## src/rtl/cpu_pkg.sv

```systemverilog
// +----------------------------------------------------------------------+
// | cpu_pkg : shared pipeline types for the hazard controller             |
// | Rev 1.0                                                               |
// +----------------------------------------------------------------------+
`default_nettype none

package cpu_pkg;

   localparam logic [4:0] XZR = 5'd31;

   typedef enum logic [1:0] {
      ST_RUN     = 2'd0,
      ST_MEMWAIT = 2'd1,
      ST_BRPEND  = 2'd2,
      ST_BAD     = 2'd3
   } hz_state_t;

   typedef struct packed {
      logic pc;
      logic ifid;
      logic idex;
      logic exmem;
      logic memwb;
   } stage_en_t;

   localparam stage_en_t EN_ALL  = 5'b11111;
   localparam stage_en_t EN_NONE = 5'b00000;
   // Load-use hold: freeze PC and IF/ID, let the bubble flow down the pipe.
   localparam stage_en_t EN_LDU  = 5'b00111;

   function automatic logic load_use(
      input logic       ex_memread,
      input logic [4:0] ex_rw,
      input logic [4:0] id_rn,
      input logic [4:0] id_rm,
      input logic       id_uses_rm,
      input logic [4:0] zero_reg
   );
      return ex_memread && (ex_rw != zero_reg) &&
             ((ex_rw == id_rn) || (id_uses_rm && (ex_rw == id_rm)));
   endfunction

endpackage

`default_nettype wire

```

## src/rtl/hazard_ctrl_if.sv

```systemverilog
// +----------------------------------------------------------------------+
// | hazard_ctrl_if : pipeline <-> hazard controller signal bundle         |
// | Rev 1.0                                                               |
// +----------------------------------------------------------------------+
`default_nettype none

interface hazard_ctrl_if #(
   parameter int CNT_W = 32
);
   logic [4:0]       id_rn;
   logic [4:0]       id_rm;
   logic             id_uses_rm;
   logic [4:0]       ex_rw;
   logic             ex_memread;
   logic             mem_br_taken;
   logic             dmem_req;
   logic             dmem_ready;

   logic             pc_we;
   logic             ifid_we;
   logic             idex_we;
   logic             exmem_we;
   logic             memwb_we;
   logic             idex_bubble;
   logic             flush;
   logic [1:0]       state;
   logic [CNT_W-1:0] stall_cnt;
   logic [CNT_W-1:0] flush_cnt;

   modport master (
      output id_rn, id_rm, id_uses_rm, ex_rw, ex_memread,
             mem_br_taken, dmem_req, dmem_ready,
      input  pc_we, ifid_we, idex_we, exmem_we, memwb_we,
             idex_bubble, flush, state, stall_cnt, flush_cnt
   );

   modport slave (
      input  id_rn, id_rm, id_uses_rm, ex_rw, ex_memread,
             mem_br_taken, dmem_req, dmem_ready,
      output pc_we, ifid_we, idex_we, exmem_we, memwb_we,
             idex_bubble, flush, state, stall_cnt, flush_cnt
   );
endinterface

`default_nettype wire

```

## src/rtl/sat_counter.sv

```systemverilog
// +----------------------------------------------------------------------+
// | sat_counter : event counter that sticks at all-ones                   |
// | Rev 1.0                                                               |
// +----------------------------------------------------------------------+
`default_nettype none

module sat_counter #(
   parameter int CNT_W = 32
) (
   input  logic             clk,
   input  logic             reset,
   input  logic             inc,
   output logic [CNT_W-1:0] count
);

   localparam logic [CNT_W-1:0] C_MAX = {CNT_W{1'b1}};
   localparam logic [CNT_W-1:0] C_ONE = {{(CNT_W-1){1'b0}}, 1'b1};

   always_ff @(posedge clk) begin
      if (!reset) begin
         count <= '0;
      end else if (inc && (count != C_MAX)) begin
         count <= count + C_ONE;
      end
   end

endmodule

`default_nettype wire

```

## src/rtl/hazard_ctrl.sv

```systemverilog
// +----------------------------------------------------------------------+
// | hazard_ctrl : stall/flush controller for a 5-stage in-order pipeline  |
// | Rev 1.0                                                               |
// +----------------------------------------------------------------------+
`default_nettype none

module hazard_ctrl #(
   parameter int         CNT_W = 32,
   parameter logic [4:0] XZR   = cpu_pkg::XZR
) (
   input  logic         clk,
   input  logic         reset,
   hazard_ctrl_if.slave bus
);
   import cpu_pkg::*;

   hz_state_t cur_state;
   hz_state_t nxt_state;
   stage_en_t en;
   logic      bubble;
   logic      flush_now;
   logic      ldu;
   logic      memstall;
   logic      go;

   assign ldu      = load_use(bus.ex_memread, bus.ex_rw, bus.id_rn,
                              bus.id_rm, bus.id_uses_rm, XZR);
   assign memstall = bus.dmem_req && !bus.dmem_ready;

   always_ff @(posedge clk) begin
      if (!reset) begin
         cur_state <= ST_RUN;
      end else begin
         cur_state <= nxt_state;
      end
   end

   // A branch seen while memory is stalled is parked in BRPEND so it is
   // flushed exactly once, when the access finally completes.
   always_comb begin
      nxt_state = ST_RUN;
      case (cur_state)
         ST_RUN: begin
            if (memstall) begin
               nxt_state = bus.mem_br_taken ? ST_BRPEND : ST_MEMWAIT;
            end
         end
         ST_MEMWAIT: begin
            if (!bus.dmem_ready) begin
               nxt_state = bus.mem_br_taken ? ST_BRPEND : ST_MEMWAIT;
            end
         end
         ST_BRPEND: begin
            nxt_state = bus.dmem_ready ? ST_RUN : ST_BRPEND;
         end
         default: nxt_state = ST_RUN;
      endcase
   end

   always_comb begin
      en        = EN_NONE;
      bubble    = 1'b0;
      flush_now = 1'b0;
      go        = 1'b0;
      case (cur_state)
         ST_RUN:     go = !memstall;
         ST_MEMWAIT: go = bus.dmem_ready;
         ST_BRPEND: begin
            if (bus.dmem_ready) begin
               en        = EN_ALL;
               flush_now = 1'b1;
            end
         end
         default: go = 1'b0;
      endcase
      if (go) begin
         if (bus.mem_br_taken) begin
            en        = EN_ALL;
            flush_now = 1'b1;
         end else if (ldu) begin
            en     = EN_LDU;
            bubble = 1'b1;
         end else begin
            en = EN_ALL;
         end
      end
   end

   assign bus.pc_we       = en.pc;
   assign bus.ifid_we     = en.ifid;
   assign bus.idex_we     = en.idex;
   assign bus.exmem_we    = en.exmem;
   assign bus.memwb_we    = en.memwb;
   assign bus.idex_bubble = bubble;
   assign bus.flush       = flush_now;
   assign bus.state       = cur_state;

   sat_counter #(.CNT_W(CNT_W)) u_stall_cnt (
      .clk   (clk),
      .reset (reset),
      .inc   (!en.pc),
      .count (bus.stall_cnt)
   );

   sat_counter #(.CNT_W(CNT_W)) u_flush_cnt (
      .clk   (clk),
      .reset (reset),
      .inc   (flush_now),
      .count (bus.flush_cnt)
   );

endmodule

`default_nettype wire

```

## src/flat_wrapper.sv

```systemverilog
// flat-port wrapper written by rule: the top's interface ports become plain ports
module hazard_ctrl_flat import cpu_pkg::*;
#(
   parameter int         CNT_W = 32,
   parameter logic [4:0] XZR   = cpu_pkg::XZR
)
  (clk, reset, bus_id_rn, bus_id_rm, bus_id_uses_rm, bus_ex_rw, bus_ex_memread, bus_mem_br_taken, bus_dmem_req, bus_dmem_ready, bus_pc_we, bus_ifid_we, bus_idex_we, bus_exmem_we, bus_memwb_we, bus_idex_bubble, bus_flush, bus_state, bus_stall_cnt, bus_flush_cnt);
  hazard_ctrl_if #(.CNT_W(CNT_W)) bus_i ();
  input  logic clk;
  input  logic reset;
  input wire logic [$bits(bus_i.id_rn)-1:0] bus_id_rn;
  input wire logic [$bits(bus_i.id_rm)-1:0] bus_id_rm;
  input wire logic [$bits(bus_i.id_uses_rm)-1:0] bus_id_uses_rm;
  input wire logic [$bits(bus_i.ex_rw)-1:0] bus_ex_rw;
  input wire logic [$bits(bus_i.ex_memread)-1:0] bus_ex_memread;
  input wire logic [$bits(bus_i.mem_br_taken)-1:0] bus_mem_br_taken;
  input wire logic [$bits(bus_i.dmem_req)-1:0] bus_dmem_req;
  input wire logic [$bits(bus_i.dmem_ready)-1:0] bus_dmem_ready;
  output wire logic [$bits(bus_i.pc_we)-1:0] bus_pc_we;
  output wire logic [$bits(bus_i.ifid_we)-1:0] bus_ifid_we;
  output wire logic [$bits(bus_i.idex_we)-1:0] bus_idex_we;
  output wire logic [$bits(bus_i.exmem_we)-1:0] bus_exmem_we;
  output wire logic [$bits(bus_i.memwb_we)-1:0] bus_memwb_we;
  output wire logic [$bits(bus_i.idex_bubble)-1:0] bus_idex_bubble;
  output wire logic [$bits(bus_i.flush)-1:0] bus_flush;
  output wire logic [$bits(bus_i.state)-1:0] bus_state;
  output wire logic [$bits(bus_i.stall_cnt)-1:0] bus_stall_cnt;
  output wire logic [$bits(bus_i.flush_cnt)-1:0] bus_flush_cnt;
  assign bus_i.id_rn = bus_id_rn;
  assign bus_i.id_rm = bus_id_rm;
  assign bus_i.id_uses_rm = bus_id_uses_rm;
  assign bus_i.ex_rw = bus_ex_rw;
  assign bus_i.ex_memread = bus_ex_memread;
  assign bus_i.mem_br_taken = bus_mem_br_taken;
  assign bus_i.dmem_req = bus_dmem_req;
  assign bus_i.dmem_ready = bus_dmem_ready;
  assign bus_pc_we = bus_i.pc_we;
  assign bus_ifid_we = bus_i.ifid_we;
  assign bus_idex_we = bus_i.idex_we;
  assign bus_exmem_we = bus_i.exmem_we;
  assign bus_memwb_we = bus_i.memwb_we;
  assign bus_idex_bubble = bus_i.idex_bubble;
  assign bus_flush = bus_i.flush;
  assign bus_state = bus_i.state;
  assign bus_stall_cnt = bus_i.stall_cnt;
  assign bus_flush_cnt = bus_i.flush_cnt;
  hazard_ctrl #(.CNT_W(CNT_W), .XZR(XZR)) u_core (.clk(clk), .reset(reset), .bus(bus_i));
endmodule
```

## config.mk

```make
export PLATFORM = asap7
export DESIGN_NAME = hazard_ctrl_flat
export DESIGN_NICKNAME = d
export VERILOG_FILES = /design/src/rtl/cpu_pkg.sv /design/src/rtl/hazard_ctrl_if.sv /design/src/rtl/sat_counter.sv /design/src/rtl/hazard_ctrl.sv /design/src/flat_wrapper.sv
export SDC_FILE = /design/constraint.sdc
export NUM_CORES = 1
export LEC_CHECK = 0
export BUFFER_PORTS_ARGS = -buffer_cell BUFx2_ASAP7_75t_R
export CAP_MARGIN = 10
export CORE_UTILIZATION = 45
export CORNER = WC
export DETAILED_ROUTE_END_ITERATION = 8
export PLACE_DENSITY = 0.71
export SKIP_CTS_REPAIR_TIMING = 1
export SKIP_LAST_GASP = 1
export SLEW_MARGIN = 20
export SYNTH_ARGS = -nofsm -noshare
export SYNTH_HDL_FRONTEND = slang
export SYNTH_HIERARCHICAL = 1
export SYNTH_MINIMUM_KEEP_SIZE = 0
export SYNTH_SLANG_ARGS = --single-unit
```

## constraint.sdc

```tcl
# times in ps, capacitances in fF
create_clock -name clk -period 620 [get_ports clk]
set_input_delay 31 -clock clk [delete_from_list [all_inputs] [get_ports clk]]
set_output_delay 31 -clock clk [all_outputs]
set_load 0.5 [all_outputs]
```

==> run metrics, run 1 <==
PortBufs=94; synth warn=35; CTS clk-pin slew, worst paths=33 ps; Reg2Reg Setup Slack=between 70 and 80 ps; num rows=42; Synth area leaders=DFFHQNx1 (32%), OR4x1 (6.4%), AO31x2 (6.1%), AND3x1 (5.6%), INVx1 (5.6%); status=finished clean; Seq cells post-synth=66; Distinct cells, synth=31; total nets after synthesis=between 500 and 600; fraction of layout cells with a size suffix above 1=0.358; Mapped Area=between 60 and 70 µm²; Routed WL=approximately 1300 µm; RSZ-0062 raised after global routing=false; post-detailed-route count of antenna-violating nets=0; worst vdd ir=0.000735 V; root buffer selected by CTS=BUFx4; Pre-Repair DR Iteration Count=4; Max Slew Vio Count=0; largest net degree at the start of global routing=32; leakage dissipation=866 nW; PnR worst setup slack=roughly 76 ps; FMAX=roughly 1800 MHz; placed wire-length estimate=~1000 µm; Fin. Hold Viols=0; Die Y-Extent=about 14 µm; Placer Congestion=about 0.56; pre-CTS setup slack=roughly 85 ps; Hold Crit Endpoint=u_core/bus.state[1]$_SDFF_PN0_; final non-filler cell area=approximately 70 µm²; reg2reg end=u_core/u_stall_cnt/count[21]$_SDFFE_PN0P_; Final setup viols=0; depth of the worst hold-timing path=3; Hold WC Path Type=in -> reg; Critical Path RT=just over 700 ps; initial core utilization=0.463; DR iter-0 viols=between 100 and 150; Clock Sinks=66; Clock Latency Late Sink=a little over 90 ps; Post-route DRC=0; Clock Skew=approximately 6.5 ps; WL M3=roughly 630 µm; WS Path Type=reg -> reg; via count=roughly 4900; nets=600; area grow syn2layout=14.2%; # Max-Cap Violations=0; WP data arrival=634 ps; uppermost layer routed=M5; Worst R2R Start=u_core/bus.state[0]$_SDFF_PN0_; Max clock buf depth=2; HP Start=bus_dmem_ready; Slew HR=0.428; grt ovf=0; Tot Pwr=approximately 190 µW; Die X-Extent=roughly 14 µm; Mapped Cells=a little under 500; ANT cells=0; M4 wire len=roughly 130 µm; CTS tree=done; Vias/cell=between 7 and 8; first-pass GRT wire length=between 2000 and 2500 µm; IO Pins=95; Inserted Clock Buffers=9; Register Area=around 19 µm²; multi-input logic area=approximately 35 µm²; H-tree depth=3; core area=132 µm²; setup TNS=0 ps; Die ar.=about 190 µm²; Yosys top cell area share=0.316; synthesized area per cell=between 0.1 and 0.15 µm²; vias in the first global route=about 4500; FF-to-FF path depth=9; Fillers=~700; DP Area=67.8 µm²; post-layout min period=about 540 ps; register area share after synthesis=0.316; PD cells=roughly 2700 nW/µm²; WL per Instance=2.01 µm; Final Cycle Share=0.877; cell accounting for the most synthesized area=DFFHQNx1; CP Capture Type=flop; gr usage total=0.0882; transition time of the tightest slew-check pin=183 ps; CP max FO=6; WL M2=between 500 and 600 µm; Critical Path Source Type=flop
==> critical path, stage by stage, from the launching register on <==
cell and delay (ps):
DFFHQNx1 111, INVx1 32, OR3x1 29, AND4x1 53
AO21x1 42, INVx1 32, OR3x1 68, OR5x1 86
OA211x2 53, AO21x1 34
==> layout make-up <==
type | instances | area share
Inverter | 78 | 0.0490
Clock inverter | 3 | 0.00356
Sequential cell | 66 | 0.276
Timing Repair Buffer | 106 | 0.111
Multi-Input combinational cell | 317 | 0.504
Clock buffer | 13 | 0.0205
Tap cell | 84 | 0.0352
==> registers in the layout, indices dropped and copies added (netlist names) <==
name and cells:
u_core/u_stall_cnt/count 32, u_core/u_flush_cnt/count 32, u_core/bus.state 2
==> synth_stat cells (all sizes together) <==
cell    instances
OR3            35
OR5            12
XNOR2          10
OR2            16
NOR3           12
DFFHQN         66
OA21           12
AOI21           9
NOR2           22
AOI211          4
AND2           10
OR4            38
AOI22           1
AOI221          2
AND5            2
BUF            35
OA31            2
AO32            1
AND3           39
OAI21          10
INV            78
AND4            6
OA211          21
NAND2          12
AO31           16
AO21           25
==> worst max-delay path by stage <==
stage               slack, ps  depth (start not counted)                            from                                        end
floorplan                 121                          9  u_core/bus.state[0]$_SDFF_PN0_  u_core/u_stall_cnt/count[21]$_SDFFE_PN0P_
global placement           92                          9  u_core/bus.state[0]$_SDFF_PN0_  u_core/u_stall_cnt/count[21]$_SDFFE_PN0P_
detailed placement         85                          9  u_core/bus.state[0]$_SDFF_PN0_  u_core/u_stall_cnt/count[21]$_SDFFE_PN0P_
CTS                        79                          9  u_core/bus.state[0]$_SDFF_PN0_  u_core/u_stall_cnt/count[21]$_SDFFE_PN0P_
global route               59                          9  u_core/bus.state[0]$_SDFF_PN0_  u_core/u_stall_cnt/count[21]$_SDFFE_PN0P_
finish                     76                          9  u_core/bus.state[0]$_SDFF_PN0_  u_core/u_stall_cnt/count[21]$_SDFFE_PN0P_
==> layer usage <==
layer | track usage | vias to the layer above
M1 | - | 1905
M2 | 0.200 | 2600
M3 | 0.167 | 323
M4 | 0.0313 | 63
M5 | 0.0340 | 0
M6 | 0 | 0
M7 | 0 | -
==> placed cells by master, fill, tap and decap left out, types with 2 or more instances in the layout <==
cell type | netlist | final
AND2x2 | 10 | 10
AND3x1 | 39 | 39
AND4x1 | 4 | 4
AND4x2 | 2 | 2
AND5x1 | 2 | 2
AO21x1 | 24 | 24
AO31x2 | 16 | 16
AOI211x1 | 4 | 4
AOI21x1 | 9 | 9
AOI221x1 | 2 | 2
BUFx2 | 23 | 106
BUFx4 | 0 | 9
BUFx4f | 0 | 2
DFFHQNx1 | 66 | 66
INVx1 | 78 | 78
INVx3 | 0 | 2
NAND2x1 | 12 | 12
NOR2x1 | 22 | 22
NOR3x1 | 12 | 12
OA211x2 | 21 | 21
OA21x2 | 12 | 12
OA31x2 | 2 | 2
OAI21x1 | 10 | 10
OR2x2 | 16 | 16
OR3x1 | 35 | 35
OR4x1 | 38 | 38
OR5x1 | 12 | 12
XNOR2x1 | 3 | 3
XNOR2x2 | 7 | 7
==> power breakdown <==
group	total, mW	switching [mW]	internal [mW]	leakage, nW
Sequential	0.101	0.000824	0.0996	166
Combinational	0.0153	0.00795	0.00670	672
Clock	0.0696	0.0363	0.0333	27.7
==> metrics by stage <==
| stage | hold slack, ps | utilization | std cells |
|---|---|---|---|
| after floorplan | 43.6 | - | 496 |
| after global placement | 84.7 | 0.515 | 649 |
| after detailed placement | 83.4 | 0.515 | 649 |
| after CTS | -15.1 | 0.528 | 665 |
| after global routing | 10.6 | 0.529 | 667 |
| final | 16.2 | 0.529 | 667 |
==> cell families after synthesis <==
kind of cell | after synthesis | synth area share
buf+inv | 113 | 0.108
compound gates | 103 | 0.224
xor+xnor | 10 | 0.0270
simple gates | 204 | 0.325
flops | 66 | 0.316
(Power assumes the default switching activity.)
==> inputs of run 2 (changes only) <==
--- a/config.mk
+++ b/config.mk
@@ -5,6 +5,7 @@
 export SDC_FILE = /design/constraint.sdc
 export NUM_CORES = 1
 export LEC_CHECK = 0
+export ABC_AREA = 1
 export BUFFER_PORTS_ARGS = -buffer_cell BUFx2_ASAP7_75t_R
 export CAP_MARGIN = 10
 export CORE_UTILIZATION = 45
==> constraint.sdc (replaced) <==
# times in ps, capacitances in fF
create_clock -name clk -period 490 [get_ports clk]
set_input_delay 24.5 -clock clk [delete_from_list [all_inputs] [get_ports clk]]
set_output_delay 24.5 -clock clk [all_outputs]
set_load 0.5 [all_outputs]
==> run 2 against run 1 <==
Compared with the run above: routed wire length rose by 28%; count of clock-buffer cells in the layout fell by 1; critical path depth did not move; via count rose by 24%; area after synthesis rose by 32%; clock skew rose by 2.3 ps; critical endpoint is now u_core/u_flush_cnt/count[0]$_SDFFE_PN0P_; total power rose by 50%.
==> run metrics, run 2 <==
Max Slew Vio Count=0 (unchanged); Tot Pwr=278 µW (+50%); multi-input logic area=56.1 µm² (+60%); combinational share of power=0.155 (+0.072); PortBufs=94 (unchanged); leakage dissipation=1130 nW (+31%); CP Capture Type=flop; # Max-Cap Violations=0 (unchanged); Hold WC Path Type=in -> reg; initial core utilization=0.457 (-0.00555); commonest non-fill, non-tap cell in the layout=NOR2x1; RSZ-0062 raised after global routing=false; FMAX=2180 MHz (+18%); Fillers=1057 (+52%); Final setup viols=0 (unchanged); CTS clk-pin slew, worst paths=41 ps (+8 ps); Die X-Extent=15.4 µm (+13%); Yosys top cell area share=0.239 (-0.0773); WL per Instance=1.78 µm (-11%); first-pass GRT wire length=2740 µm (+32%); cell accounting for the most synthesized area=DFFHQNx1; Cell Chain, Critical Path=NOR2x1 -> NAND2x1 -> NOR2x1 -> NAND2x1 -> OAI21x1 -> BUFx6f -> BUFx3 -> OAI21x1 -> AOI21x1; ANT cells=0 (unchanged); Max clock buf depth=2 (unchanged); transition time of the tightest slew-check pin=189 ps (+6.10 ps); Clock Latency Late Sink=95 ps (+3 ps); gr busiest metal=M2; M2 Use GR=0.200 (about the same); largest net degree at the start of global routing=27 (-16%); sequential fraction of design power=0.463 (-0.079); PD cells=2920 nW/µm² (+9.6%); vias in the first global route=5756 (+29%); DP Area=92.6 µm² (+37%); post-layout min period=459 ps (-84.8 ps); Die Y-Extent=15.4 µm (+13%); fin util=0.540 (+0.0109); Register Area=19.2 µm² (unchanged); Mapped Area=80.7 µm² (+32%); num rows=49 (+17%); Final Cycle Share=0.936 (+0.0596); area grow syn2layout=18.0%; H-tree depth=3 (unchanged); Slew HR=0.409 (-0.0191); core area=176 µm² (+34%); slowest CP cell=DFFHQNx1; root buffer selected by CTS=BUFx4; WS Path Type=reg -> reg; Largest stage delay, worst path=106 ps (-5 ps); switching share of power=0.277 (+0.0341); grt ovf=0 (unchanged); GR Util M3=0.183 (+0.0162); IO Pins=95 (unchanged); Inserted Clock Buffers=9 (unchanged); CP max FO=18 (+12); gr usage total=0.0889 (+0.000682); Clock Skew=8.76 ps (+2.31 ps); total nets after synthesis=740 (+43%); fraction of layout cells with a size suffix above 1=0.299 (-0.0594); clock share of power=0.382 (+0.007); via count=6075 (+24%); placed wire-length estimate=1440 µm (+41%); Fin. Hold Viols=0 (unchanged); Post-synth top flop=DFFHQNx1; Die ar.=237 µm² (+27%); DR iter-0 viols=55 (-47%); Int Power=200 µW (+43%); register area share after synthesis=0.239 (-0.0773); switching power=77.1 µW (+71%); WP data arrival=529 ps (-104 ps); status=finished clean; Async SR Flop Fraction=0 (unchanged); Placer Congestion=0.578 (+3.6%); Pre-Repair DR Iteration Count=4 (unchanged); Mapped Cells=718 (+45%); setup TNS=0 ps (unchanged); commonest cells in the synthesized netlist=NOR2x1 (159), NAND2x1 (126), INVx1 (80); Synth area leaders=DFFHQNx1 (24%), NOR2x1 (17%), NAND2x1 (14%), AOI21x1 (7.8%), OAI21x1 (6.8%); most frequent cells in the layout=NOR2x1 (159), BUFx2 (142), NAND2x1 (126), INVx1 (80), DFFHQNx1 (66); Routed WL=1710 µm (+28%); Critical Path Source Type=flop; Vias/cell=6.30 (-14%); CTS tree=done; Distinct cells, synth=26 (-16%); worst vdd ir=0.00106 V (+45%); final non-filler cell area=95.2 µm² (+37%); top-count cell post-synth=NOR2x1; GRT M4 Usage=0.0236 (-0.00763); Clock Sinks=66 (unchanged); Post-route DRC=0 (unchanged); Seq cells post-synth=66 (unchanged); synth warn=35 (unchanged); synthesized area per cell=0.112 µm² (-8.5%); post-detailed-route count of antenna-violating nets=0 (unchanged); nets=883 (+47%); Critical Path RT=561 ps (-149 ps)
run 2: cell types whose count changed after synthesis, moves of 21 or more:
| cell | before | now |
|---|---|---|
| OAI21x1 | 10 | 47 |
| OR3x1 | 35 | 2 |
| OR4x1 | 38 | 0 |
| AOI21x1 | 9 | 54 |
| AND2x2 | 10 | 35 |
| AND3x1 | 39 | 16 |
| NAND2x1 | 12 | 126 |
| OA211x2 | 21 | 0 |
| NOR2x1 | 22 | 159 |
run 2: area by class of cell:
| type | count | area share |
|---|---|---|
| clock buffers | 12 | 0.0176 |
| clock inverters | 4 | 0.00368 |
| inverters | 85 | 0.0401 |
| multi-input cells | 550 | 0.590 |
| flip-flops and latches | 66 | 0.202 |
| well taps | 98 | 0.0300 |
| repair buffers | 149 | 0.117 |
run 2: routing by layer:
layer | up-vias | wire [µm]
M7 | - | 0
M6 | 0 | 0
M5 | 0 | 51
M4 | 61 | 136
M3 | 252 | 840
M2 | 3233 | 683
M1 | 2529 | -
run 2: power groups by stage:
stage	registers (mW)	logic (mW)	clock network, mW
floorplan	0.135	0.0320	0
global placement	0.134	0.0427	0
detailed placement	0.134	0.0429	0
CTS	0.129	0.0430	0.107
global route	0.129	0.0456	0.111
finish	0.129	0.0432	0.106
run 2: critical path: cells and delay by family, from the launching register on:
family / cells / cell delay, ps
flip-flops: 1 / 106
AO/OA/AOI/OAI: 3 / 76
AND/OR/NAND/NOR: 4 / 146
buffers and inverters: 2 / 101
run 2: logic make-up (layout without fill, tap and decap cells):
family	Yosys count	in the layout	share of synthesized area
AND/OR/NAND/NOR	395	395	0.469
AO/OA/AOI/OAI	134	134	0.184
buffers and inverters	102	250	0.0656
flip-flops	66	66	0.239
XOR/XNOR	21	21	0.0425
run 2: path summary, 6_finish.rpt:
check	start	endpoint	slack, ps	cells after the start
setup / recovery	u_core/u_flush_cnt/count[20]$_SDFFE_PN0P_	u_core/u_flush_cnt/count[0]$_SDFFE_PN0P_	31	9
hold / removal	reset	u_core/u_stall_cnt/count[2]$_SDFFE_PN0P_	15	4
setup reg to reg	u_core/u_flush_cnt/count[20]$_SDFFE_PN0P_	u_core/u_flush_cnt/count[0]$_SDFFE_PN0P_	31	9
hold reg to reg	u_core/u_stall_cnt/count[2]$_SDFFE_PN0P_	u_core/u_stall_cnt/count[2]$_SDFFE_PN0P_	87	1
run 2: stage by stage:
step / hold slack (ps) / setup WS, ps / cells
2_1_floorplan: 39.1 / 25.3 / 718
3_3_place_gp: 73.8 / 33.9 / 942
3_5_place_dp: 74.1 / 32.9 / 942
4_1_cts: -30.6 / 32.5 / 958
5_1_grt: 11.5 / 13.1 / 964
6_report: 14.7 / 31.2 / 964
